This design was run with a modified .lib file in place of the original IHP SG13G2 PDK's. Gate delays, capacitances and power were changed (see the excerpt below), so these are not the results of the original IHP SG13G2. The PDK's .lef, .gds and wire RC files are unchanged.

`src/rtl/tm1638_pkg.sv`:
```
// Shared command bytes, phase/state encodings and small helpers for the
// TM1638 frame sequencer.
package tm1638_pkg;

  localparam logic [7:0] TM_CMD_DATA_WR = 8'h40;
  localparam logic [7:0] TM_CMD_DATA_RD = 8'h42;
  localparam logic [7:0] TM_CMD_ADDR    = 8'hC0;
  localparam logic [7:0] TM_CMD_CTRL    = 8'h80;

  localparam int TMR_W    = 8;
  localparam int WDOG_CYC = 4;

  typedef enum logic [1:0] {
    PH_DATA,
    PH_ADDR,
    PH_CTRL,
    PH_KEYS
  } phase_e;

  typedef enum logic [3:0] {
    S_IDLE,
    S_STB_LO,
    S_ISSUE,
    S_ACK,
    S_XFER,
    S_NEXT,
    S_RD_WAIT,
    S_STB_HI,
    S_FIN
  } state_e;

  // Index of the final byte inside one STB window (command byte is index 0).
  function automatic logic [4:0] last_idx(input phase_e ph);
    case (ph)
      PH_ADDR: return 5'd16;
      PH_KEYS: return 5'd4;
      default: return 5'd0;
    endcase
  endfunction

  function automatic logic [7:0] ctrl_byte(input logic on, input logic [2:0] br);
    return TM_CMD_CTRL | {4'b0000, on, br};
  endfunction

endpackage

```
`src/rtl/tm1638_frame_ctrl.sv`:
```
// One-shot TM1638 refresh sequencer: drives STB and feeds the byte engine
// through its latch/busy handshake for data, address+display, control and key scan.
module tm1638_frame_ctrl
  import tm1638_pkg::*;
#(
  parameter int STB_SETUP = 4,
  parameter int STB_GAP   = 8,
  parameter int READ_WAIT = 24,
  parameter bit KEY_SCAN  = 1'b1
) (
  input  logic         clk,
  input  logic         rst,
  input  logic         start,
  input  logic [127:0] disp_data,
  input  logic [2:0]   brightness,
  input  logic         display_on,
  output logic         busy,
  output logic         done,
  output logic [31:0]  keys,
  output logic         keys_valid,
  output logic         stb_n,
  output logic         xfer_latch,
  output logic         xfer_rw,
  output logic [7:0]   xfer_wdata,
  input  logic [7:0]   xfer_rdata,
  input  logic         xfer_busy
);

  localparam logic [TMR_W-1:0] L_SETUP  = TMR_W'(STB_SETUP - 1);
  localparam logic [TMR_W-1:0] L_GAP    = TMR_W'(STB_GAP - 1);
  localparam logic [TMR_W-1:0] L_RDWAIT = TMR_W'(READ_WAIT - 1);
  localparam logic [TMR_W-1:0] L_WDOG   = TMR_W'(WDOG_CYC - 1);

  state_e           r_state;
  state_e           w_nxt;
  phase_e           r_phase;
  logic [4:0]       r_cnt;
  logic [TMR_W-1:0] r_tmr;
  logic             r_abort;
  logic [127:0]     r_disp;
  logic [2:0]       r_bright;
  logic             r_on;
  logic [31:0]      r_kacc;
  logic [31:0]      r_keys;

  logic             w_last_phase;
  logic             w_is_read;
  logic             w_xfer_act;
  logic [3:0]       w_didx;
  logic [1:0]       w_kidx;
  logic [7:0]       w_byte;

  assign w_last_phase = (r_phase == PH_KEYS) || ((r_phase == PH_CTRL) && !KEY_SCAN);
  assign w_is_read    = (r_phase == PH_KEYS) && (r_cnt != 5'd0);
  assign w_xfer_act   = (r_state == S_ISSUE) || (r_state == S_ACK) || (r_state == S_XFER);
  assign w_didx       = 4'(r_cnt - 5'd1);
  assign w_kidx       = 2'(r_cnt - 5'd1);

  always_comb begin
    w_byte = TM_CMD_DATA_WR;
    case (r_phase)
      PH_ADDR: w_byte = (r_cnt == 5'd0) ? TM_CMD_ADDR : r_disp[{w_didx, 3'b000} +: 8];
      PH_CTRL: w_byte = ctrl_byte(r_on, r_bright);
      PH_KEYS: w_byte = (r_cnt == 5'd0) ? TM_CMD_DATA_RD : 8'h00;
      default: w_byte = TM_CMD_DATA_WR;
    endcase
  end

  always_comb begin
    w_nxt      = r_state;
    xfer_latch = 1'b0;
    case (r_state)
      S_IDLE:    if (start) w_nxt = S_STB_LO;
      S_STB_LO:  if (r_tmr == L_SETUP) w_nxt = S_ISSUE;
      S_ISSUE: begin
        if (!xfer_busy) begin
          xfer_latch = 1'b1;
          w_nxt      = S_ACK;
        end
      end
      // Engine that never acknowledges closes the frame early.
      S_ACK: begin
        if (xfer_busy) w_nxt = S_XFER;
        else if (r_tmr == L_WDOG) w_nxt = S_STB_HI;
      end
      S_XFER:    if (!xfer_busy) w_nxt = S_NEXT;
      S_NEXT: begin
        if ((r_phase == PH_KEYS) && (r_cnt == 5'd0)) w_nxt = S_RD_WAIT;
        else if (r_cnt == last_idx(r_phase)) w_nxt = S_STB_HI;
        else w_nxt = S_ISSUE;
      end
      S_RD_WAIT: if (r_tmr == L_RDWAIT) w_nxt = S_ISSUE;
      S_STB_HI: begin
        if (r_tmr == L_GAP) w_nxt = (r_abort || w_last_phase) ? S_FIN : S_STB_LO;
      end
      S_FIN:     w_nxt = S_IDLE;
      default:   w_nxt = S_IDLE;
    endcase
  end

  always_ff @(posedge clk) begin
    if (rst) begin
      r_state <= S_IDLE;
      r_phase <= PH_DATA;
      r_cnt   <= 5'd0;
      r_tmr   <= '0;
      r_abort <= 1'b0;
      r_keys  <= 32'h0;
    end else begin
      r_state <= w_nxt;
      r_tmr   <= (w_nxt != r_state) ? '0 : r_tmr + 1'b1;
      case (r_state)
        S_IDLE: begin
          if (start) begin
            r_phase <= PH_DATA;
            r_cnt   <= 5'd0;
            r_abort <= 1'b0;
          end
        end
        S_ACK:  if (w_nxt == S_STB_HI) r_abort <= 1'b1;
        S_NEXT: if (w_nxt != S_STB_HI) r_cnt <= r_cnt + 5'd1;
        S_STB_HI: begin
          if (w_nxt == S_STB_LO) begin
            r_cnt <= 5'd0;
            case (r_phase)
              PH_DATA: r_phase <= PH_ADDR;
              PH_ADDR: r_phase <= PH_CTRL;
              default: r_phase <= PH_KEYS;
            endcase
          end
          // Publish keys only after a complete scan.
          if ((w_nxt == S_FIN) && (r_phase == PH_KEYS) && !r_abort) r_keys <= r_kacc;
        end
        default: ;
      endcase
    end
  end

  always_ff @(posedge clk) begin
    if ((r_state == S_IDLE) && start) begin
      r_disp   <= disp_data;
      r_bright <= brightness;
      r_on     <= display_on;
    end
    if ((r_state == S_XFER) && !xfer_busy && w_is_read)
      r_kacc[{w_kidx, 3'b000} +: 8] <= xfer_rdata;
  end

  assign busy       = (r_state != S_IDLE);
  assign done       = (r_state == S_FIN);
  assign keys_valid = done && (r_phase == PH_KEYS) && !r_abort;
  assign keys       = r_keys;
  assign stb_n      = (r_state == S_IDLE) || (r_state == S_STB_HI) || (r_state == S_FIN);
  assign xfer_rw    = !(w_xfer_act && w_is_read);
  assign xfer_wdata = w_xfer_act ? w_byte : 8'h00;

endmodule

```
`config.mk`:
```
export PLATFORM = ihp-sg13g2
export DESIGN_NAME = tm1638_frame_ctrl
export DESIGN_NICKNAME = d
export VERILOG_FILES = /design/src/rtl/tm1638_pkg.sv /design/src/rtl/tm1638_frame_ctrl.sv
export SDC_FILE = /design/constraint.sdc
export NUM_CORES = 1
export LEC_CHECK = 0
export BUFFER_PORTS_ARGS = -buffer_cell sg13g2_buf_2
export CORE_MARGIN = 24
export CORE_UTILIZATION = 61
export DETAILED_ROUTE_END_ITERATION = 6
export LIB_FILES = /design/modified/sg13g2_stdcell_typ_1p20V_25C.lib
export MAX_ROUTING_LAYER = Metal4
export PLACE_DENSITY = 0.95
export SYNTH_ARGS = -nofsm -noshare
export SYNTH_HDL_FRONTEND = slang
export SYNTH_SLANG_ARGS = --single-unit
```
`constraint.sdc`:
```
create_clock -name clk -period 3.7 [get_ports clk]
set_input_delay 0.185 -clock clk [delete_from_list [all_inputs] [get_ports clk]]
set_output_delay 0.185 -clock clk [all_outputs]
set_load 0.005 [all_outputs]
```
`ihp-sg13g2_excerpts/config.mk`:
```
# From ihp-sg13g2/config.mk (excerpt)
# A value set with ?= is a default, which the design's own settings replace.
export DONT_USE_CELLS += \
sg13g2_lgcp_1 \
sg13g2_sighold \
sg13g2_slgcp_1 \
sg13g2_dfrbp_2
export IO_PLACER_V ?= Metal2
export IO_PLACER_H ?= Metal3
export CORE_MARGIN ?= 17.5
export PLACE_DENSITY ?= 0.65
export MIN_ROUTING_LAYER    ?= Metal2
export MAX_ROUTING_LAYER    ?= Metal5
```
`ihp-sg13g2_excerpts/tech.lef`:
```
# From ihp-sg13g2/lef/sg13g2_tech.lef (excerpt)
LAYER Metal1
  TYPE ROUTING ;
  DIRECTION HORIZONTAL ;
  PITCH 0.42 ;
  WIDTH 0.16 ;
END Metal1
LAYER Metal2
  TYPE ROUTING ;
  DIRECTION VERTICAL ;
  PITCH 0.48 ;
  WIDTH 0.20 ;
END Metal2
LAYER Metal3
  TYPE ROUTING ;
  DIRECTION HORIZONTAL ;
  PITCH 0.42 ;
  WIDTH 0.20 ;
END Metal3
LAYER Metal4
  TYPE ROUTING ;
  DIRECTION VERTICAL ;
  PITCH 0.48 ;
  WIDTH 0.20 ;
END Metal4
LAYER Metal5
  TYPE ROUTING ;
  DIRECTION HORIZONTAL ;
  PITCH 0.42 ;
  WIDTH 0.20 ;
END Metal5
# From ihp-sg13g2/lef/sg13g2_stdcell.lef (excerpt)
SITE CoreSite
  CLASS CORE ;
  SIZE 0.48 BY 3.78 ;
END CoreSite
```
`ihp-sg13g2_excerpts/setRC.tcl`:
```
# From ihp-sg13g2/setRC.tcl (excerpt)
# kohm/um and pF/um, for estimates until the routed wires are extracted.
set_layer_rc -layer Metal2 -resistance 2.53519E-03 -capacitance 1.69121E-04
set_layer_rc -layer Metal3 -resistance 1.54329E-03 -capacitance 1.82832E-04
set_layer_rc -layer Metal4 -resistance 6.31424E-04 -capacitance 1.66454E-04
set_layer_rc -layer Metal5 -resistance 6.84051E-04 -capacitance 8.57431E-05
set_wire_rc -signal -resistance 2.07259E-03 -capacitance 1.73072E-04
set_wire_rc -clock -resistance 2.48603E-03 -capacitance 1.44812E-04
```
`ihp-sg13g2_excerpts/modified/cells.lib`:
```
/* modified .lib (not the original values) */
/* An excerpt, not the whole library; the values are the modified ones that the flow read. Cells:
   for some kinds of gate, the type with the most total area after synthesis of run 1. It also
   covers part of the worst setup path after synthesis of run 1. Some of that path's arcs have their
   delay table, with only the index points near the path's slews and loads. Where several tables fit
   an arc's edges, the slowest sets its delay; tables that set no delay on this path are left out.
   The other tables are samples, cut to their first index points. Everything else is left out. */
/* /design/modified/sg13g2_stdcell_typ_1p20V_25C.lib (modified) */
library (sg13g2_stdcell_typ_1p20V_25C) {
  delay_model : table_lookup;
  capacitive_load_unit (1,pf);
  leakage_power_unit : "1pW";
  time_unit : "1ns";
  voltage_unit : "1V";
  input_threshold_pct_fall : 50;
  input_threshold_pct_rise : 50;
  nom_voltage : 1.2;
  output_threshold_pct_fall : 50;
  output_threshold_pct_rise : 50;
  slew_lower_threshold_pct_fall : 20;
  slew_lower_threshold_pct_rise : 20;
  slew_upper_threshold_pct_fall : 80;
  slew_upper_threshold_pct_rise : 80;
  power_lut_template (POWER_7x7ds1) {
    variable_1 : input_transition_time;
    variable_2 : total_output_net_capacitance;
  }
  lu_table_template (TIMING_DELAY_7x7ds1) {
    variable_1 : input_net_transition;
    variable_2 : total_output_net_capacitance;
  }
  power_lut_template (passive_POWER_7x1ds1) {
    variable_1 : input_transition_time;
  }
  cell (sg13g2_a21oi_1) {
    area : 9.072;
    cell_leakage_power : 83.5682;
    pin (Y) {
      direction : "output";
      function : "!((A1*A2)+B1)";
    }
    pin (A1) {
      direction : "input";
      capacitance : 0.00316462;
    }
    pin (A2) {
      direction : "input";
      capacitance : 0.00320196;
    }
    pin (B1) {
      direction : "input";
      capacitance : 0.0030222;
    }
  }
  cell (sg13g2_a221oi_1) {
    area : 14.5152;
    pin (Y) {
      direction : "output";
      function : "!((A1*A2)+(B1*B2)+C1)";
      timing () {
        related_pin : "B1";
        timing_sense : negative_unate;
        timing_type : combinational;
        when : "(A1 * !A2 * B2 * !C1)";
        cell_rise (TIMING_DELAY_7x7ds1) {
          index_1 ("0.0186, 0.0966, 0.174");
          index_2 ("0.001, 0.0234");
          values ( \
            "0.115477, 0.358441", \
            "0.147747, 0.3944", \
            "0.171319, 0.42582" \
          );
        }
      }
    }
    pin (A1) {
      direction : "input";
      capacitance : 0.00311488;
    }
    pin (A2) {
      direction : "input";
      capacitance : 0.00315259;
    }
    pin (B1) {
      direction : "input";
      capacitance : 0.00307076;
    }
    pin (B2) {
      direction : "input";
      capacitance : 0.00317162;
    }
    pin (C1) {
      direction : "input";
      capacitance : 0.0029987;
    }
  }
  cell (sg13g2_and2_1) {
    area : 9.072;
    cell_leakage_power : 122.473;
    pin (X) {
      direction : "output";
      function : "(A*B)";
    }
    pin (A) {
      direction : "input";
      capacitance : 0.00175437;
    }
    pin (B) {
      direction : "input";
      capacitance : 0.00174992;
    }
  }
  cell (sg13g2_and4_1) {
    area : 14.5152;
    pin (X) {
      direction : "output";
      function : "(A*B*C*D)";
      timing () {
        related_pin : "B";
        timing_sense : positive_unate;
        timing_type : combinational;
        cell_rise (TIMING_DELAY_7x7ds1) {
          index_1 ("0.174, 0.3294, 0.6408");
          index_2 ("0.001, 0.0234");
          values ( \
            "0.24195, 0.355797", \
            "0.290897, 0.408697", \
            "0.362914, 0.488698" \
          );
        }
      }
    }
    pin (A) {
      direction : "input";
      capacitance : 0.00163514;
    }
    pin (B) {
      direction : "input";
      capacitance : 0.0017221;
    }
    pin (C) {
      direction : "input";
      capacitance : 0.00171892;
    }
    pin (D) {
      direction : "input";
      capacitance : 0.00172441;
    }
  }
  cell (sg13g2_buf_1) {
    area : 7.2576;
    cell_leakage_power : 132.38;
    pin (X) {
      direction : "output";
      function : "A";
    }
    pin (A) {
      direction : "input";
      capacitance : 0.00203705;
    }
  }
  cell (sg13g2_buf_2) {
    area : 9.072;
    pin (X) {
      direction : "output";
      function : "A";
      timing () {
        related_pin : "A";
        timing_sense : positive_unate;
        timing_type : combinational;
        cell_fall (TIMING_DELAY_7x7ds1) {
          index_1 ("0.0186, 0.0966, 0.174");
          index_2 ("0.001, 0.0468");
          values ( \
            "0.0451753, 0.0907003", \
            "0.0720232, 0.11851", \
            "0.0896747, 0.137571" \
          );
        }
      }
    }
    pin (A) {
      direction : "input";
      capacitance : 0.00235733;
    }
  }
  cell (sg13g2_dfrbpq_1) {
    area : 48.9888;
    cell_leakage_power : 459.464;
    pin (Q) {
      direction : "output";
      function : "IQ";
      timing () {
        related_pin : "CLK";
        timing_sense : non_unate;
        timing_type : rising_edge;
        cell_fall (TIMING_DELAY_7x7ds1) {
          index_1 ("0.0186, 0.0966");
          index_2 ("0.001, 0.0234");
          values ( \
            "0.206742, 0.280218", \
            "0.257138, 0.330783" \
          );
        }
      }
    }
    pin (CLK) {
      direction : "input";
      capacitance : 0.0026035;
      internal_power () {
        rise_power (passive_POWER_7x1ds1) {
          index_1 ("0.0186, 0.0966, 0.174");
          values ( \
            "0.0135876, 0.0131124, 0.0131449" \
          );
        }
      }
    }
    pin (D) {
      direction : "input";
      capacitance : 0.00133444;
    }
    pin (RESET_B) {
      direction : "input";
      capacitance : 0.00478146;
    }
    ff (IQ,IQN) {
      clear : "RESET_B'";
      clocked_on : "CLK";
      next_state : "D";
    }
  }
  cell (sg13g2_inv_1) {
    area : 5.4432;
    cell_leakage_power : 67.4134;
    pin (Y) {
      direction : "output";
      function : "!(A)";
      timing () {
        related_pin : "A";
        timing_sense : negative_unate;
        timing_type : combinational;
        cell_rise (TIMING_DELAY_7x7ds1) {
          index_1 ("0.0186, 0.0966, 0.174");
          index_2 ("0.001, 0.0234, 0.039");
          values ( \
            "0.0150122, 0.0619747, 0.09354", \
            "0.0290784, 0.0929867, 0.12581", \
            "0.0361053, 0.117552, 0.154203" \
          );
        }
      }
    }
    pin (A) {
      direction : "input";
      capacitance : 0.00229396;
    }
  }
  cell (sg13g2_mux2_1) {
    area : 18.144;
    cell_leakage_power : 145.34;
    pin (X) {
      direction : "output";
      function : "(!S*A0)+(S*A1)";
      timing () {
        related_pin : "A0";
        timing_sense : positive_unate;
        timing_type : combinational;
        cell_rise (TIMING_DELAY_7x7ds1) {
          index_1 ("0.0186, 0.0966, 0.174");
          index_2 ("0.001, 0.0234, 0.039");
          values ( \
            "0.0886492, 0.167891, 0.2177", \
            "0.128499, 0.208114, 0.258031", \
            "0.155616, 0.236233, 0.286311" \
          );
        }
      }
      internal_power () {
        related_pin : "S";
        rise_power (POWER_7x7ds1) {
          index_1 ("0.0186, 0.0966, 0.174");
          index_2 ("0.001, 0.0234");
          values ( \
            "0.0147951, 0.0154155", \
            "0.0146463, 0.0152352", \
            "0.0145954, 0.0150689" \
          );
        }
      }
    }
    pin (A0) {
      direction : "input";
      capacitance : 0.00241908;
    }
    pin (A1) {
      direction : "input";
      capacitance : 0.00250961;
    }
    pin (S) {
      direction : "input";
      capacitance : 0.00439377;
    }
  }
  cell (sg13g2_nand2_1) {
    area : 7.2576;
    cell_leakage_power : 47.1224;
    pin (Y) {
      direction : "output";
      function : "!(A*B)";
      internal_power () {
        related_pin : "B";
        rise_power (POWER_7x7ds1) {
          index_1 ("0.0186, 0.0966, 0.174");
          index_2 ("0.001, 0.0234, 0.039");
          values ( \
            "0.00337594, 0.00363128, 0.00358857", \
            "0.00311193, 0.00339569, 0.00340468", \
            "0.00331327, 0.00328896, 0.00335319" \
          );
        }
      }
    }
    pin (A) {
      direction : "input";
      capacitance : 0.00239532;
    }
    pin (B) {
      direction : "input";
      capacitance : 0.00247184;
    }
  }
  cell (sg13g2_nand4_1) {
    area : 10.8864;
    pin (Y) {
      direction : "output";
      function : "!(A*B*C*D)";
      timing () {
        related_pin : "C";
        timing_sense : negative_unate;
        timing_type : combinational;
        cell_fall (TIMING_DELAY_7x7ds1) {
          index_1 ("0.0186, 0.0966");
          index_2 ("0.001, 0.0234, 0.039");
          values ( \
            "0.0958195, 0.311108, 0.459341", \
            "0.126856, 0.347393, 0.496131" \
          );
        }
      }
    }
    pin (A) {
      direction : "input";
      capacitance : 0.00238295;
    }
    pin (B) {
      direction : "input";
      capacitance : 0.00249858;
    }
    pin (C) {
      direction : "input";
      capacitance : 0.00251413;
    }
    pin (D) {
      direction : "input";
      capacitance : 0.00248945;
    }
  }
  cell (sg13g2_nor2_1) {
    area : 7.2576;
    cell_leakage_power : 87.0697;
    pin (Y) {
      direction : "output";
      function : "!(A+B)";
      timing () {
        related_pin : "A";
        timing_sense : negative_unate;
        timing_type : combinational;
        cell_rise (TIMING_DELAY_7x7ds1) {
          index_1 ("0.0186, 0.0966");
          index_2 ("0.001, 0.0234, 0.039");
          values ( \
            "0.0528544, 0.217875, 0.330997", \
            "0.0826694, 0.25709, 0.370592" \
          );
        }
      }
    }
    pin (A) {
      direction : "input";
      capacitance : 0.00276702;
    }
    pin (B) {
      direction : "input";
      capacitance : 0.00265634;
    }
  }
  cell (sg13g2_o21ai_1) {
    area : 9.072;
    cell_leakage_power : 163.366;
    pin (Y) {
      direction : "output";
      function : "!((A1+A2)*B1)";
      timing () {
        related_pin : "A1";
        timing_sense : negative_unate;
        timing_type : combinational;
        cell_rise (TIMING_DELAY_7x7ds1) {
          index_1 ("0.0186, 0.0966");
          index_2 ("0.001, 0.0234");
          values ( \
            "0.0882308, 0.295188", \
            "0.12586, 0.337962" \
          );
        }
      }
    }
    pin (A1) {
      direction : "input";
      capacitance : 0.00276467;
    }
    pin (A2) {
      direction : "input";
      capacitance : 0.00273929;
    }
    pin (B1) {
      direction : "input";
      capacitance : 0.0026319;
    }
  }
  cell (sg13g2_or3_1) {
    area : 12.7008;
    cell_leakage_power : 80.4692;
    pin (X) {
      direction : "output";
      function : "(A+B+C)";
      timing () {
        related_pin : "B";
        timing_sense : positive_unate;
        timing_type : combinational;
        cell_fall (TIMING_DELAY_7x7ds1) {
          index_1 ("0.0186, 0.0966");
          index_2 ("0.001, 0.0234");
          values ( \
            "0.0935181, 0.148259", \
            "0.114079, 0.169015" \
          );
        }
      }
    }
    pin (A) {
      direction : "input";
      capacitance : 0.00212727;
    }
    pin (B) {
      direction : "input";
      capacitance : 0.00207266;
    }
    pin (C) {
      direction : "input";
      capacitance : 0.00197053;
    }
  }
  cell (sg13g2_tiehi) {
    area : 7.2576;
    cell_leakage_power : 45.8722;
    pin (L_HI) {
      direction : "output";
      function : "1";
    }
  }
  cell (sg13g2_xnor2_1) {
    area : 14.5152;
    cell_leakage_power : 231.773;
    pin (Y) {
      direction : "output";
      function : "!(A^B)";
      timing () {
        related_pin : "A";
        timing_sense : non_unate;
        timing_type : combinational;
        cell_rise (TIMING_DELAY_7x7ds1) {
          index_1 ("0.0186, 0.0966");
          index_2 ("0.001, 0.0234");
          values ( \
            "0.0750666, 0.257253", \
            "0.113074, 0.301645" \
          );
        }
      }
    }
    pin (A) {
      direction : "input";
      capacitance : 0.004385;
    }
    pin (B) {
      direction : "input";
      capacitance : 0.00396888;
    }
  }
}
```
Results with the modified .lib:
After elaboration in Yosys (flattened, before gate mapping)
Cells that the tools add are included.
{"block": "totals", "word_cells": 105, "output_inout_bits": 46, "regBits": 216, "input_bits": 144}
{"block": "op_classes", "n_eq_ne": 24, "n_reduce_logical": 31, "addsub": 4, "muxes": 33, "shifts": 3}
{"op": "variable part select 128 x 8 -> 8 bit", "n": 1}
{"op": "2-to-1 mux 4 bit", "n": 9}
{"op": "bitwise mux 32 bit", "n": 1}
{"op": "case mux 4 bit (8 select lines)", "n": 1}
{"op": "variable shift 8 x 7 -> 32 bit, first input constant", "n": 1}
{"op": "variable part select 8 x 7 -> 32 bit", "n": 1}
{"op": "2-to-1 mux 5 bit", "n": 5}
{"op": "case mux 8 bit (3 select lines)", "n": 1}
{"op": "== test 4 x 3 -> 1 bit, second input constant", "n": 5}
{"op": "2-to-1 mux 8 bit", "n": 2}
{"op": "case mux 5 bit (3 select lines)", "n": 1}
{"op": "logical AND 1 bit", "n": 10}
{"op": "case mux 5 bit (2 select lines)", "n": 1}
{"op": "adder 8 x 1 -> 8 bit, second input constant", "n": 1}
{"op": "== test 4 x 1 -> 1 bit, second input constant", "n": 2}
{"op": "== test 4 x 2 -> 1 bit, second input constant", "n": 2}
{"op": "== test 4 bit, second input constant", "n": 2}
{"op": "== test 8 x 2 -> 1 bit, second input constant", "n": 1}
{"op": "== test 8 x 3 -> 1 bit, second input constant", "n": 1}
{"op": "== test 8 x 5 -> 1 bit, second input constant", "n": 1}
{"op": "case mux 2 bit (2 select lines)", "n": 2}
{"op": "2-to-1 mux 7 bit", "n": 1}
{"op": "negation 5 -> 7 bit", "n": 1}
{"op": "2-to-1 mux 3 bit", "n": 2}
{"op": "other kinds (25)", "n": 40}

Depth between registers and ports, before layout
Gate-level depths: netlist of run 1.
{"block": "logic_depth", "depth_word": 12, "ltp_mapped": 11}

Worst setup path before layout of run 1
No wires, ideal clock.
{"block": "synth_timing", "kind": "register -> register", "from": "register r_tmr[3]", "to": "register r_phase[0]", "setup_time_ns": 0.193, "arrival_time_ns": 1.388, "n_path_buf": 2, "path_stages_with_launch": 9, "path_slack_ns": 2.119, "path_cell_list": "dfrbpq_1 -> or4_1 -> buf_2 -> or3_1 -> a221oi_1 -> and4_1 -> buf_4 -> nand4_1 -> a221oi_1"}
{"block": "synth_via", "elab_chain_len": 7, "elab_cells_between_ends": 12, "classes_between": "eq/ne (5); mux (6); reduce/logical (1)"}
{"item": "from (decl)", "line_no": "tm1638_frame_ctrl.sv:38", "rtl": "logic [TMR_W-1:0] r_tmr;"}
{"item": "from (signal assigned)", "line_no": "tm1638_frame_ctrl.sv:111", "rtl": "r_tmr <= (w_nxt != r_state) ? '0 : r_tmr + 1'b1;"}
{"item": "== test 8 x 2 -> 1 bit", "line_no": "tm1638_frame_ctrl.sv:74, tm1638_frame_ctrl.sv:84"}
{"item": "2-to-1 mux 4 bit", "line_no": "tm1638_frame_ctrl.sv:84", "rtl": "else if (r_tmr == L_WDOG) w_nxt = S_STB_HI;"}
{"item": "2-to-1 mux 4 bit", "line_no": "tm1638_frame_ctrl.sv:83", "rtl": "if (xfer_busy) w_nxt = S_XFER;"}
{"item": "case mux 4 bit (8 select lines) (*)", "line_no": "tm1638_frame_ctrl.sv:72", "rtl": "case (r_state)"}
{"item": "== test 4 x 1 -> 1 bit (*)", "line_no": "tm1638_frame_ctrl.sv:123", "rtl": "if (w_nxt == S_STB_LO) begin"}
{"item": "!= test 2 bit (no line) (*)"}
{"item": "AND reduction 3 bit (no line) (*)"}
{"item": "to (signal assigned)", "line_no": "tm1638_frame_ctrl.sv:126", "rtl": "PH_DATA: r_phase <= PH_ADDR;"}
{"item": "to (signal assigned)", "line_no": "tm1638_frame_ctrl.sv:127", "rtl": "PH_ADDR: r_phase <= PH_CTRL;"}
{"item": "to (signal assigned)", "line_no": "tm1638_frame_ctrl.sv:128", "rtl": "default: r_phase <= PH_KEYS;"}
{"item": "to (decl)", "line_no": "tm1638_frame_ctrl.sv:36", "rtl": "phase_e r_phase;"}
Mark *: on every way between the ends. The rest lies on a longest branch, timed or not.
A chain may end at the register's enable or synchronous reset.

Worst setup path after layout of run 1
{"block": "layout_timing", "from": "register r_cnt[1]", "to": "output xfer_wdata[6]"}
{"block": "layout_via", "elab_chain_len": 5, "elab_cells_between_ends": 7, "classes_between": "add/sub (1); shift (1); mux (4); reduce/logical (1)"}
{"item": "from (decl)", "line_no": "tm1638_frame_ctrl.sv:37", "rtl": "logic [4:0] r_cnt;"}
{"item": "from (signal assigned)", "line_no": "tm1638_frame_ctrl.sv:121", "rtl": "S_NEXT: if (w_nxt != S_STB_HI) r_cnt <= r_cnt + 5'd1;"}
{"item": "subtractor 4 x 1 -> 4 bit"}
{"item": "variable part select 128 x 8 -> 8 bit", "line_no": "tm1638_frame_ctrl.sv:62", "rtl": "PH_ADDR: w_byte = (r_cnt == 5'd0) ? TM_CMD_ADDR : r_disp[{w_didx, 3'b000} +: 8];"}
{"item": "2-to-1 mux 8 bit", "line_no": "tm1638_frame_ctrl.sv:62"}
{"item": "case mux 8 bit (3 select lines) (*)", "line_no": "tm1638_frame_ctrl.sv:61", "rtl": "case (r_phase)"}
{"item": "2-to-1 mux 8 bit (*)", "line_no": "tm1638_frame_ctrl.sv:155", "rtl": "assign xfer_wdata = w_xfer_act ? w_byte : 8'h00;"}
{"item": "to (decl)", "line_no": "tm1638_frame_ctrl.sv:24", "rtl": "output logic [7:0] xfer_wdata,"}
Marked as above.

Cells and area after synthesis of run 1, for the excerpt's cell types
{"lib_cell": "dfrbpq_1", "n": 216, "area_um2": 10581.6}
{"lib_cell": "mux2_1", "n": 180, "area_um2": 3265.9}
{"lib_cell": "nand2_1", "n": 102, "area_um2": 740.3}
{"lib_cell": "a21oi_1", "n": 49, "area_um2": 444.5}
{"lib_cell": "buf_1", "n": 44, "area_um2": 319.3}
{"lib_cell": "nor2_1", "n": 33, "area_um2": 239.5}
{"lib_cell": "o21ai_1", "n": 22, "area_um2": 199.6}
{"lib_cell": "buf_2", "n": 18, "area_um2": 163.3}
{"lib_cell": "a221oi_1", "n": 10, "area_um2": 145.2}
{"lib_cell": "xnor2_1", "n": 8, "area_um2": 116.1}
{"lib_cell": "inv_1", "n": 18, "area_um2": 98.0}
{"lib_cell": "and2_1", "n": 8, "area_um2": 72.6}
{"lib_cell": "or3_1", "n": 4, "area_um2": 50.8}
{"lib_cell": "and4_1", "n": 3, "area_um2": 43.5}
{"lib_cell": "nand4_1", "n": 4, "area_um2": 43.5}
{"lib_cell": "tiehi", "n": 1, "area_um2": 7.3}
{"lib_cell": "other types (18)", "n": 101, "area_um2": 1919.5}
{"lib_cell": "all cells", "n": 821, "area_um2": 18450.5}

Slew, load and delay along the worst setup path after synthesis of run 1
No wires, ideal clock.
{"block": "synth_path_start", "kind": "register -> register", "launch_clk_at_ns": 0.0000}
{"lib_cell": "dfrbpq_1", "pins": "CLK -> Q", "edge_in_out": "rise -> fall", "in_slew_ns": 0.0000, "fanout": 4, "load_pF": 0.0112, "cell_delay_ns": 0.2281, "out_arrival_ns": 0.2281}
{"lib_cell": "or4_1", "pins": "A -> X", "edge_in_out": "fall -> fall", "in_slew_ns": 0.0586, "fanout": 1, "load_pF": 0.0023, "cell_delay_ns": 0.1496, "out_arrival_ns": 0.3777}
{"lib_cell": "buf_2", "pins": "A -> X", "edge_in_out": "fall -> fall", "in_slew_ns": 0.0292, "fanout": 5, "load_pF": 0.0151, "cell_delay_ns": 0.0628, "out_arrival_ns": 0.4405}
{"lib_cell": "or3_1", "pins": "B -> X", "edge_in_out": "fall -> fall", "in_slew_ns": 0.0269, "fanout": 1, "load_pF": 0.0031, "cell_delay_ns": 0.1008, "out_arrival_ns": 0.5413}
{"lib_cell": "a221oi_1", "pins": "B1 -> Y", "edge_in_out": "fall -> rise", "in_slew_ns": 0.0263, "fanout": 3, "load_pF": 0.0082, "cell_delay_ns": 0.1974, "out_arrival_ns": 0.7387}
{"lib_cell": "and4_1", "pins": "B -> X", "edge_in_out": "rise -> rise", "in_slew_ns": 0.2083, "fanout": 1, "load_pF": 0.0035, "cell_delay_ns": 0.2654, "out_arrival_ns": 1.0041}
{"lib_cell": "buf_4", "pins": "A -> X", "edge_in_out": "rise -> rise", "in_slew_ns": 0.0588, "fanout": 7, "load_pF": 0.0179, "cell_delay_ns": 0.0786, "out_arrival_ns": 1.0828}
{"lib_cell": "nand4_1", "pins": "C -> Y", "edge_in_out": "rise -> fall", "in_slew_ns": 0.0272, "fanout": 1, "load_pF": 0.0031, "cell_delay_ns": 0.1195, "out_arrival_ns": 1.2023}
{"lib_cell": "a221oi_1", "pins": "A2 -> Y", "edge_in_out": "fall -> rise", "in_slew_ns": 0.1031, "fanout": 1, "load_pF": 0.0013, "cell_delay_ns": 0.1858, "out_arrival_ns": 1.3880}
{"block": "synth_capture", "arrival_time_ns": 1.3880, "required_time_ns": 3.5070, "path_slack_ns": 2.1189}

Results with the modified .lib:
==> results.json, run 1 <==
{
  "dpl.hpwl_um": 31000,
  "path_buf_inv": 2,
  "status": "complete, no violations",
  "synth_ff_type": "dfrbpq_1",
  "clock_power_share_pct": 34.2,
  "setup_slack_ps": 1280,
  "drv_slew": 0,
  "maxSlewHeadroom_pct": 73.9,
  "cts_buffers": 32,
  "fin_nets": 1394,
  "path_class": "flip-flop to primary output",
  "area_growth_pct": 24.6,
  "drtPass1Iterations": 5,
  "synth_largest_area_cell": "dfrbpq_1",
  "gp_congestion": 0.733,
  "cap_violations": 0,
  "fp.dieW_um": 222,
  "synth_area_per_cell_sq_um": 22.5,
  "dr.first_iter.drc_count": 441,
  "taps": 0,
  "power_density_nw_per_um2": 322,
  "max-clock-path-buffers": 3,
  "drc": 0,
  "yosys_warnings": 1,
  "ant_nets": 0,
  "cts_tree": "built",
  "cts_resized": 0,
  "pin_count": 190,
  "clkLatencyLatePin_ps": 210,
  "clock.fmax_mhz": 414,
  "slowest_delay_ps": 580,
  "final.setup.tns_ps": 0,
  "globalRoute.totalOverflow": 0,
  "setup_viol": 0,
  "synth_most_common_cell": "dfrbpq_1",
  "fin_crit_sh_pct": 65.3,
  "dp_slack_ps": 1560,
  "clock-sinks": 216,
  "gr-usage-all-layers_pct": 15.1,
  "peakVddDrop_mv": 2.64,
  "synth-xor-area-share_pct": 0.787,
  "fin_skew_ps": 10.9,
  "switching_share_pct": 11.8,
  "rsz0062_at_grt": "no",
  "grt_max_degree": 9,
  "portBuffers": 189,
  "synth-simple-area-share_pct": 9.57,
  "cts_setup_buffers": 0,
  "cts-root-buf": "buf_8",
  "power.net_switching_w": 0.000872,
  "die_y_um": 222,
  "grt_first_pass_wirelength_um": 60800,
  "start_util_pct": 62.4,
  "synthCells": 821,
  "p_int_w": 0.00653,
  "hold_class": "input pin to flip-flop",
  "h-tree-depth": 2,
  "vias": 7516,
  "cp.required_ps": 3510,
  "drv_fanout": 0,
  "worstMarginPinSlew_ps": 654,
  "via_per_inst": 6.02,
  "synth_top_area_share_pct": 57.4,
  "core_area_sq_um": 29600,
  "cp-end-kind": "primary output",
  "ys_types": 34,
  "synth.area.top_cells": "dfrbpq_1, mux2_1, mux4_1",
  "hold_violations": 0,
  "wirelength_um": 41200,
  "synth_seq_area_share_pct": 57.4,
  "synth.area.mux_share_pct": 23.9,
  "cp_cell_sequence": "buf_1 > nor3_1 > xnor2_1 > mux2_1 > o21ai_1 > a21o_1 > a21oi_1 > buf_2",
  "crit_path_start_kind": "flip-flop",
  "ctsHoldBuffers": 0,
  "die_area_sq_um": 49200,
  "yosys-top-cells-count": "dfrbpq_1, mux2_1, nand2_1",
  "antennaDiodeCount": 0,
  "critPathMaxFanout": 8,
  "critPathTopFamily": "XOR/XNOR gates",
  "period_needed_ps": 2420,
  "clk_pin_slew_ps": 20,
  "ys_ff_latch": 216,
  "drt-wirelength-per-cell_um": 33.0,
  "synth_comb_area_leader": "multiplexers",
  "fp-row-count": 45,
  "synth_compound_area_share_pct": 4.93,
  "arrival_ps": 2230,
  "antenna_found_initial": 0,
  "syn_area_sq_um": 18500,
  "grt_pass1_vias": 7850,
  "p_leak_nw": 507,
  "seqPwrFrac_pct": 58.2,
  "crit_slowest_cell": "xnor2_1",
  "drive_above_1_share_pct": 18.1,
  "p_comb_share_pct": 7.5
}
[worst register-to-register path, delay by kind of cell, from the launching register on]
family                 cells  stage delay [ps]
buffers and inverters      4              480
and+or+nand+nor            5             1100
DFF                        1              280
AOI/OAI and AO/OA          1              110
[placed cells by master (no fill, tap or decap), types with 10 or more instances in the layout]
master	Yosys	routed
a21oi_1	49	49
a221oi_1	10	10
buf_1	44	56
buf_16	0	28
buf_2	18	189
dfrbpq_1	216	216
inv_1	18	18
mux2_1	180	180
mux4_1	30	30
nand2_1	102	102
nand3_1	12	12
nor2_1	33	33
nor3_1	11	11
o21ai_1	22	22
tiehi	1	216
[final cells by class]
| type | count | area [sq um] |
|---|---|---|
| sequential | 216 | 10600 |
| clock buffer | 33 | 1390 |
| fill | 1034 | 6570 |
| tie | 216 | 1570 |
| multi-input combinational | 521 | 7230 |
| inverter | 18 | 98.0 |
| timing repair buffer | 245 | 2120 |
[kinds of logic after synthesis]
logic type | count (synthesis)
flops | 216
simple gates | 210
buf+inv | 83
xor+xnor | 10
compound gates | 91
other cells | 1
mux | 210
[registers in the layout, summed over array words and instances, names as in the netlist]
register / count
keys: 32
r_abort: 1
r_bright: 3
r_cnt: 5
r_disp: 128
r_kacc: 32
r_on: 1
r_phase: 2
r_state: 4
r_tmr: 8
[power groups by stage]
stage | Sequential, W | Combinational, W | Clock [W]
after floorplan | 0.00428 | 0.000407 | 0
after global placement | 0.00431 | 0.000525 | 0
after detailed placement | 0.00432 | 0.000537 | 0
after CTS | 0.00431 | 0.000545 | 0.00253
after global routing | 0.00432 | 0.000587 | 0.00261
final | 0.00431 | 0.000557 | 0.00253
[per-layer routing]
metal,up-vias,wire (um),global-route usage [%]
Metal3,266,17000,15.9
Metal4,0,1540,0.288
Metal1,3749,-,-
Metal2,3501,22700,29.0
Metal5,-,0,-
[final timing paths]
path | startpoint | endpoint | slack, ps | depth (start not counted)
max reg2reg | r_state[3]$_SDFF_PP0_ | keys[7]$_SDFFE_PP0P_ | 1520 | 10
max | r_cnt[1]$_SDFFE_PP0P_ | xfer_wdata[6] | 1280 | 8
min | disp_data[70] | r_disp[70]$_DFFE_PP_ | 180 | 2
min reg2reg | keys[19]$_SDFFE_PP0P_ | keys[19]$_SDFFE_PP0P_ | 380 | 2
[through the flow]
step | hold slack [ps] | util, % | power, W | area, sq um | std cells
floorplan | 344 | - | 0.00468 | 20000 | 1036
global placement | 375 | 73.1 | 0.00484 | 21600 | 1216
detailed placement | 378 | 73.1 | 0.00486 | 21600 | 1216
CTS | 169 | 77.8 | 0.00739 | 23000 | 1249
global route | 161 | 77.8 | 0.00752 | 23000 | 1249
finish | 185 | 77.8 | 0.00740 | 23000 | 1249
Power figures use the tool's default switching activity.
==> inputs of run 2 (changes only) <==
CORE_UTILIZATION = 56   (was 61)
PLACE_DENSITY = 0.93   (was 0.95)
clock period = 2.5 ns   (was 3.7 ns; I/O delays follow)
Results with the modified .lib:
==> run 2 against run 1 <==
Effect of this change:
- worst setup slack worse by 1200 ps
- core utilization down 6.5 points
- clock-buffer cell count unchanged
- non-clock buffer count unchanged
- register-to-register slack worse by 1200 ps
- cell area unchanged
- flip-flop and latch count unchanged
- wire length down 5.1%
==> results.json, run 2 (synthesized netlist as in run 1, its figures left out) <==
{
  "largest-register": "r_disp",
  "maxSlewHeadroom_pct": 75.0,
  "drtPass1Iterations": 5,
  "holdPathStages": 2,
  "slowest_delay_ps": 590,
  "cts-root-buf": "buf_8",
  "critPathMaxFanout": 8,
  "holdPathEnd": "r_disp[68]$_DFFE_PP_",
  "gr-usage-all-layers_pct": 13.5,
  "dr.first_iter.drc_count": 426,
  "antennaDiodeCount": 0,
  "rsz0062_at_grt": "no",
  "globalRoute.totalOverflow": 0,
  "r2r_cells": 9,
  "max-clock-path-buffers": 3,
  "drive_above_1_share_pct": 18.1,
  "drc": 0,
  "vias": 7271,
  "start_util_pct": 57.2,
  "hold_violations": 0,
  "critPathTopFamily": "XOR/XNOR gates",
  "grt_max_degree": 9,
  "grt_pass1_vias": 7741,
  "crit-reg2reg-launch": "r_state[1]$_SDFF_PP0_",
  "die_area_sq_um": 52700,
  "clock.fmax_mhz": 422,
  "area_growth_pct": 24.6,
  "grt_first_pass_wirelength_um": 58200,
  "largest_reg_flops": 128,
  "h-tree-depth": 2,
  "core_area_sq_um": 32200,
  "fp.dieW_um": 230,
  "status": "complete, no violations",
  "setup_viol": 0,
  "rrSetupSlack_ps": 370,
  "arrival_ps": 2250,
  "min_from": "disp_data[68]",
  "period_needed_ps": 2370,
  "cts_buffers": 32,
  "p_leak_nw": 629,
  "dpl.hpwl_um": 31200,
  "wirelength_um": 39100,
  "pin_count": 190,
  "antenna_found_initial": 0,
  "portBuffers": 189,
  "clk_pin_slew_ps": 20,
  "fin_nets": 1394,
  "power_density_nw_per_um2": 475,
  "path_buf_inv": 1,
  "p_total_w": 0.0109,
  "crit_path_start_kind": "flip-flop",
  "clock-sinks": 216,
  "cp.required_ps": 2380,
  "drv_fanout": 0,
  "clkLatencyLatePin_ps": 200,
  "path_class": "flip-flop to primary output",
  "layout_common_cells": "dfrbpq_1, tiehi, buf_2",
  "cts_resized": 0,
  "cp_cell_sequence": "nor3_1 > xnor2_1 > mux2_1 > o21ai_1 > a21o_1 > a21oi_1 > buf_2",
  "cts_setup_buffers": 0,
  "ctsHoldBuffers": 0,
  "fin_crit_sh_pct": 94.9,
  "hold_class": "input pin to flip-flop",
  "fin_skew_ps": 8.43,
  "fp-row-count": 47,
  "worstMarginPinSlew_ps": 627,
  "cp-end-kind": "primary output",
  "cap_violations": 0,
  "die_y_um": 230,
  "ant_nets": 0,
  "cts_tree": "built",
  "final.setup.tns_ps": 0,
  "taps": 0,
  "gp_congestion": 0.712,
  "crit_slowest_cell": "xnor2_1",
  "drt-wirelength-per-cell_um": 31.3,
  "via_per_inst": 5.82,
  "peakVddDrop_mv": 11.6,
  "holdWs_ps": 127,
  "regToRegEndpoint": "keys[12]$_SDFFE_PP0P_",
  "drv_slew": 0,
  "finalCoreUtilization_pct": 71.3
}
-- run 2: cell counts in the layout (fill, tap and decap cells not counted) --
No cell type changed its count.
-- run 2: through the flow --
stage | cell area [sq um] | setup slack, ps | std cells
global placement | 21600 | 537 | 1216
finish | 23000 | 128 | 1249
global route | 23000 | 39.7 | 1249
detailed placement | 21600 | 411 | 1216
CTS | 23000 | 153 | 1249
floorplan | 20000 | 919 | 1036
-- run 2: where the power goes --
part           internal [W]  switching [W]
combinational      0.000586       0.000231
sequential          0.00624       0.000121
clock               0.00283       0.000906
total               0.00966        0.00126
-- run 2: layout make-up --
class | count | area, sq um
Sequential cell | 216 | 10600
Fill cell | 1318 | 9250
Multi-Input combinational cell | 521 | 7230
Timing Repair Buffer | 245 | 2120
Tie cell | 216 | 1570
Clock buffer | 33 | 1390
Inverter | 18 | 98.0
-- run 2: worst max-delay path by stage --
stage | startpoint | to | slack, ps | cells past startpoint
after global placement | r_cnt[1]$_SDFFE_PP0P_ | xfer_wdata[6] | 540 | 7
after global routing | r_cnt[1]$_SDFFE_PP0P_ | xfer_wdata[6] | 40 | 7
final | r_cnt[1]$_SDFFE_PP0P_ | xfer_wdata[6] | 130 | 7
after CTS | r_cnt[1]$_SDFFE_PP0P_ | xfer_wdata[6] | 150 | 7
after floorplan | r_tmr[3]$_SDFF_PP0_ | r_phase[0]$_SDFFE_PP0P_ | 920 | 8
after detailed placement | r_cnt[1]$_SDFFE_PP0P_ | xfer_wdata[6] | 410 | 7
-- run 2: routing by layer --
layer	part of all wire [%]	global-route usage, %	up-vias	routed length (um)
Metal1	-	-	3752	-
Metal2	53	24.9	3314	20800
Metal3	43	15.1	205	16900
Metal4	3.5	0.218	0	1360
Metal5	0	-	-	0
-- run 2: worst register-to-register path: cells and delay by family, from the launching register on --
kind,cells,stage delay (ps)
AO/OA/AOI/OAI,1,110
buffers and inverters,3,410
flip-flops,1,280
AND/OR/NAND/NOR,5,1140
==> inputs of run 3 (changes only) <==
CORE_UTILIZATION = 40   (was 56)
PLACE_DENSITY = 0.72   (was 0.93)
Results with the modified .lib:
==> run 3 against run 2 <==
Effect of this change:
- wire length shrank 2.6%
- sequential power about the same
- non-clock buffer count is 4 higher
- hold slack got worse by 46 ps
- flip-flop and latch count unchanged
- core utilization decreased by 21 points
- die area increased by 31%
- worst setup slack improved by 100 ps
- clock-buffer cell count stayed put
==> results.json, run 3 (synthesized netlist as in run 1, its figures left out) <==
{
  "holdPathStages": 2,
  "status": "complete, no violations",
  "grt_first_pass_wirelength_um": 56200,
  "placed_area_sq_um": 21600,
  "antennaDiodeCount": 0,
  "vias": 6895,
  "design_area_sq_um": 23000,
  "largest-register": "r_disp",
  "via_per_inst": 5.50,
  "drc": 0,
  "peakVddDrop_mv": 4.56,
  "die_area_sq_um": 69000,
  "p_leak_nw": 1260,
  "ctsHoldBuffers": 0,
  "critPathMaxFanout": 8,
  "min_from": "rst",
  "hold_violations": 0,
  "regToRegEndpoint": "r_cnt[2]$_SDFFE_PP0P_",
  "fin_nets": 1398,
  "r2r_cells": 7,
  "p_total_w": 0.0109,
  "cap_violations": 0,
  "antenna_found_initial": 0,
  "rsz0062_at_grt": "no",
  "slowest_delay_ps": 550,
  "cts_resized": 0,
  "final.setup.tns_ps": 0,
  "drtPass1Iterations": 4,
  "crit_slowest_cell": "xnor2_1",
  "layout_common_cells": "dfrbpq_1, tiehi, buf_2",
  "fin_skew_ps": 8.51,
  "taps": 0,
  "area_growth_pct": 24.7,
  "dr.first_iter.drc_count": 271,
  "crit_path_start_kind": "flip-flop",
  "core_area_sq_um": 45400,
  "dpl.hpwl_um": 30900,
  "fp-row-count": 56,
  "wirelength_um": 38100,
  "drv_fanout": 0,
  "maxSlewHeadroom_pct": 75.6,
  "critPathTopFamily": "XOR/XNOR gates",
  "portBuffers": 189,
  "clk_pin_slew_ps": 20,
  "drv_slew": 0,
  "fp.dieW_um": 263,
  "clock.fmax_mhz": 440,
  "cp_cell_sequence": "buf_1 > nor3_1 > xnor2_1 > mux2_1 > o21ai_1 > a21o_1 > a21oi_1 > buf_2",
  "cts-root-buf": "buf_8",
  "gr-usage-all-layers_pct": 9.91,
  "period_needed_ps": 2270,
  "grt_pass1_vias": 7669,
  "die_y_um": 263,
  "drt-wirelength-per-cell_um": 30.4,
  "globalRoute.totalOverflow": 0,
  "cp-end-kind": "primary output",
  "nFillCells": 2450,
  "crit-reg2reg-launch": "r_cnt[1]$_SDFFE_PP0P_",
  "gp_congestion": 0.723,
  "worstMarginPinSlew_ps": 611,
  "cts_setup_buffers": 0,
  "clkLatencyLatePin_ps": 210,
  "start_util_pct": 40.6,
  "cts_buffers": 32,
  "drive_above_1_share_pct": 18.0,
  "rrSetupSlack_ps": 430,
  "h-tree-depth": 2,
  "path_buf_inv": 2,
  "path_class": "flip-flop to primary output",
  "largest_reg_flops": 128,
  "power_density_nw_per_um2": 474,
  "grt_max_degree": 9,
  "pin_count": 190,
  "fin_crit_sh_pct": 90.9,
  "ant_nets": 0,
  "max-clock-path-buffers": 3,
  "holdPathEnd": "keys[14]$_SDFFE_PP0P_",
  "arrival_ps": 2150,
  "cp.required_ps": 2380,
  "clock-sinks": 216,
  "cts_tree": "built",
  "setup_viol": 0,
  "hold_class": "input pin to flip-flop",
  "holdWs_ps": 81.0
}
-- run 3: cell types whose count changed in the layout (fill, tap and decap cells not counted), sizes merged --
cell | before | now
buf | 278 | 282
-- run 3: area by class of cell --
cell class                 count  area, sq um  share of cell area, %
timing repair buffer         249         2150                   9.34
multi-input combinational    521         7230                   31.4
inverter                      18         98.0                  0.426
clock buffer                  33         1390                   6.03
tie                          216         1570                   6.81
sequential                   216        10600                   46.0
-- run 3: metal layers --
| layer | GRT usage, % | up-vias | wire length (um) |
|---|---|---|---|
| Metal1 | - | 3759 | - |
| Metal2 | 16.4 | 3065 | 19200 |
| Metal3 | 12.5 | 71 | 18300 |
| Metal4 | 0.0814 | 0 | 617 |
| Metal5 | - | - | 0 |
-- run 3: power by group --
part	internal [W]	switching (W)
clock	0.00283	0.000916
sequential	0.00624	0.000117
combinational	0.000587	0.000218
-- run 3: stage by stage --
stage / util, % / worst slack [ps] / cells
after floorplan: - / 919 / 1036
after global placement: 47.6 / 469 / 1220
after detailed placement: 47.6 / 463 / 1220
after CTS: 50.7 / 221 / 1253
after global routing: 50.7 / 55.6 / 1253
final: 50.7 / 228 / 1253
-- run 3: how the worst max path moves through the flow --
stage                                from                       to  slack [ps]  cells past startpoint
finish              r_cnt[0]$_SDFFE_PP0P_            xfer_wdata[6]         230                      8
global route        r_cnt[0]$_SDFFE_PP0P_            xfer_wdata[6]          60                      8
CTS                 r_cnt[0]$_SDFFE_PP0P_            xfer_wdata[6]         220                     11
detailed placement  r_state[1]$_SDFF_PP0_    r_cnt[2]$_SDFFE_PP0P_         460                      7
global placement    r_cnt[0]$_SDFFE_PP0P_            xfer_wdata[6]         470                     11
floorplan             r_tmr[3]$_SDFF_PP0_  r_phase[0]$_SDFFE_PP0P_         920                      8
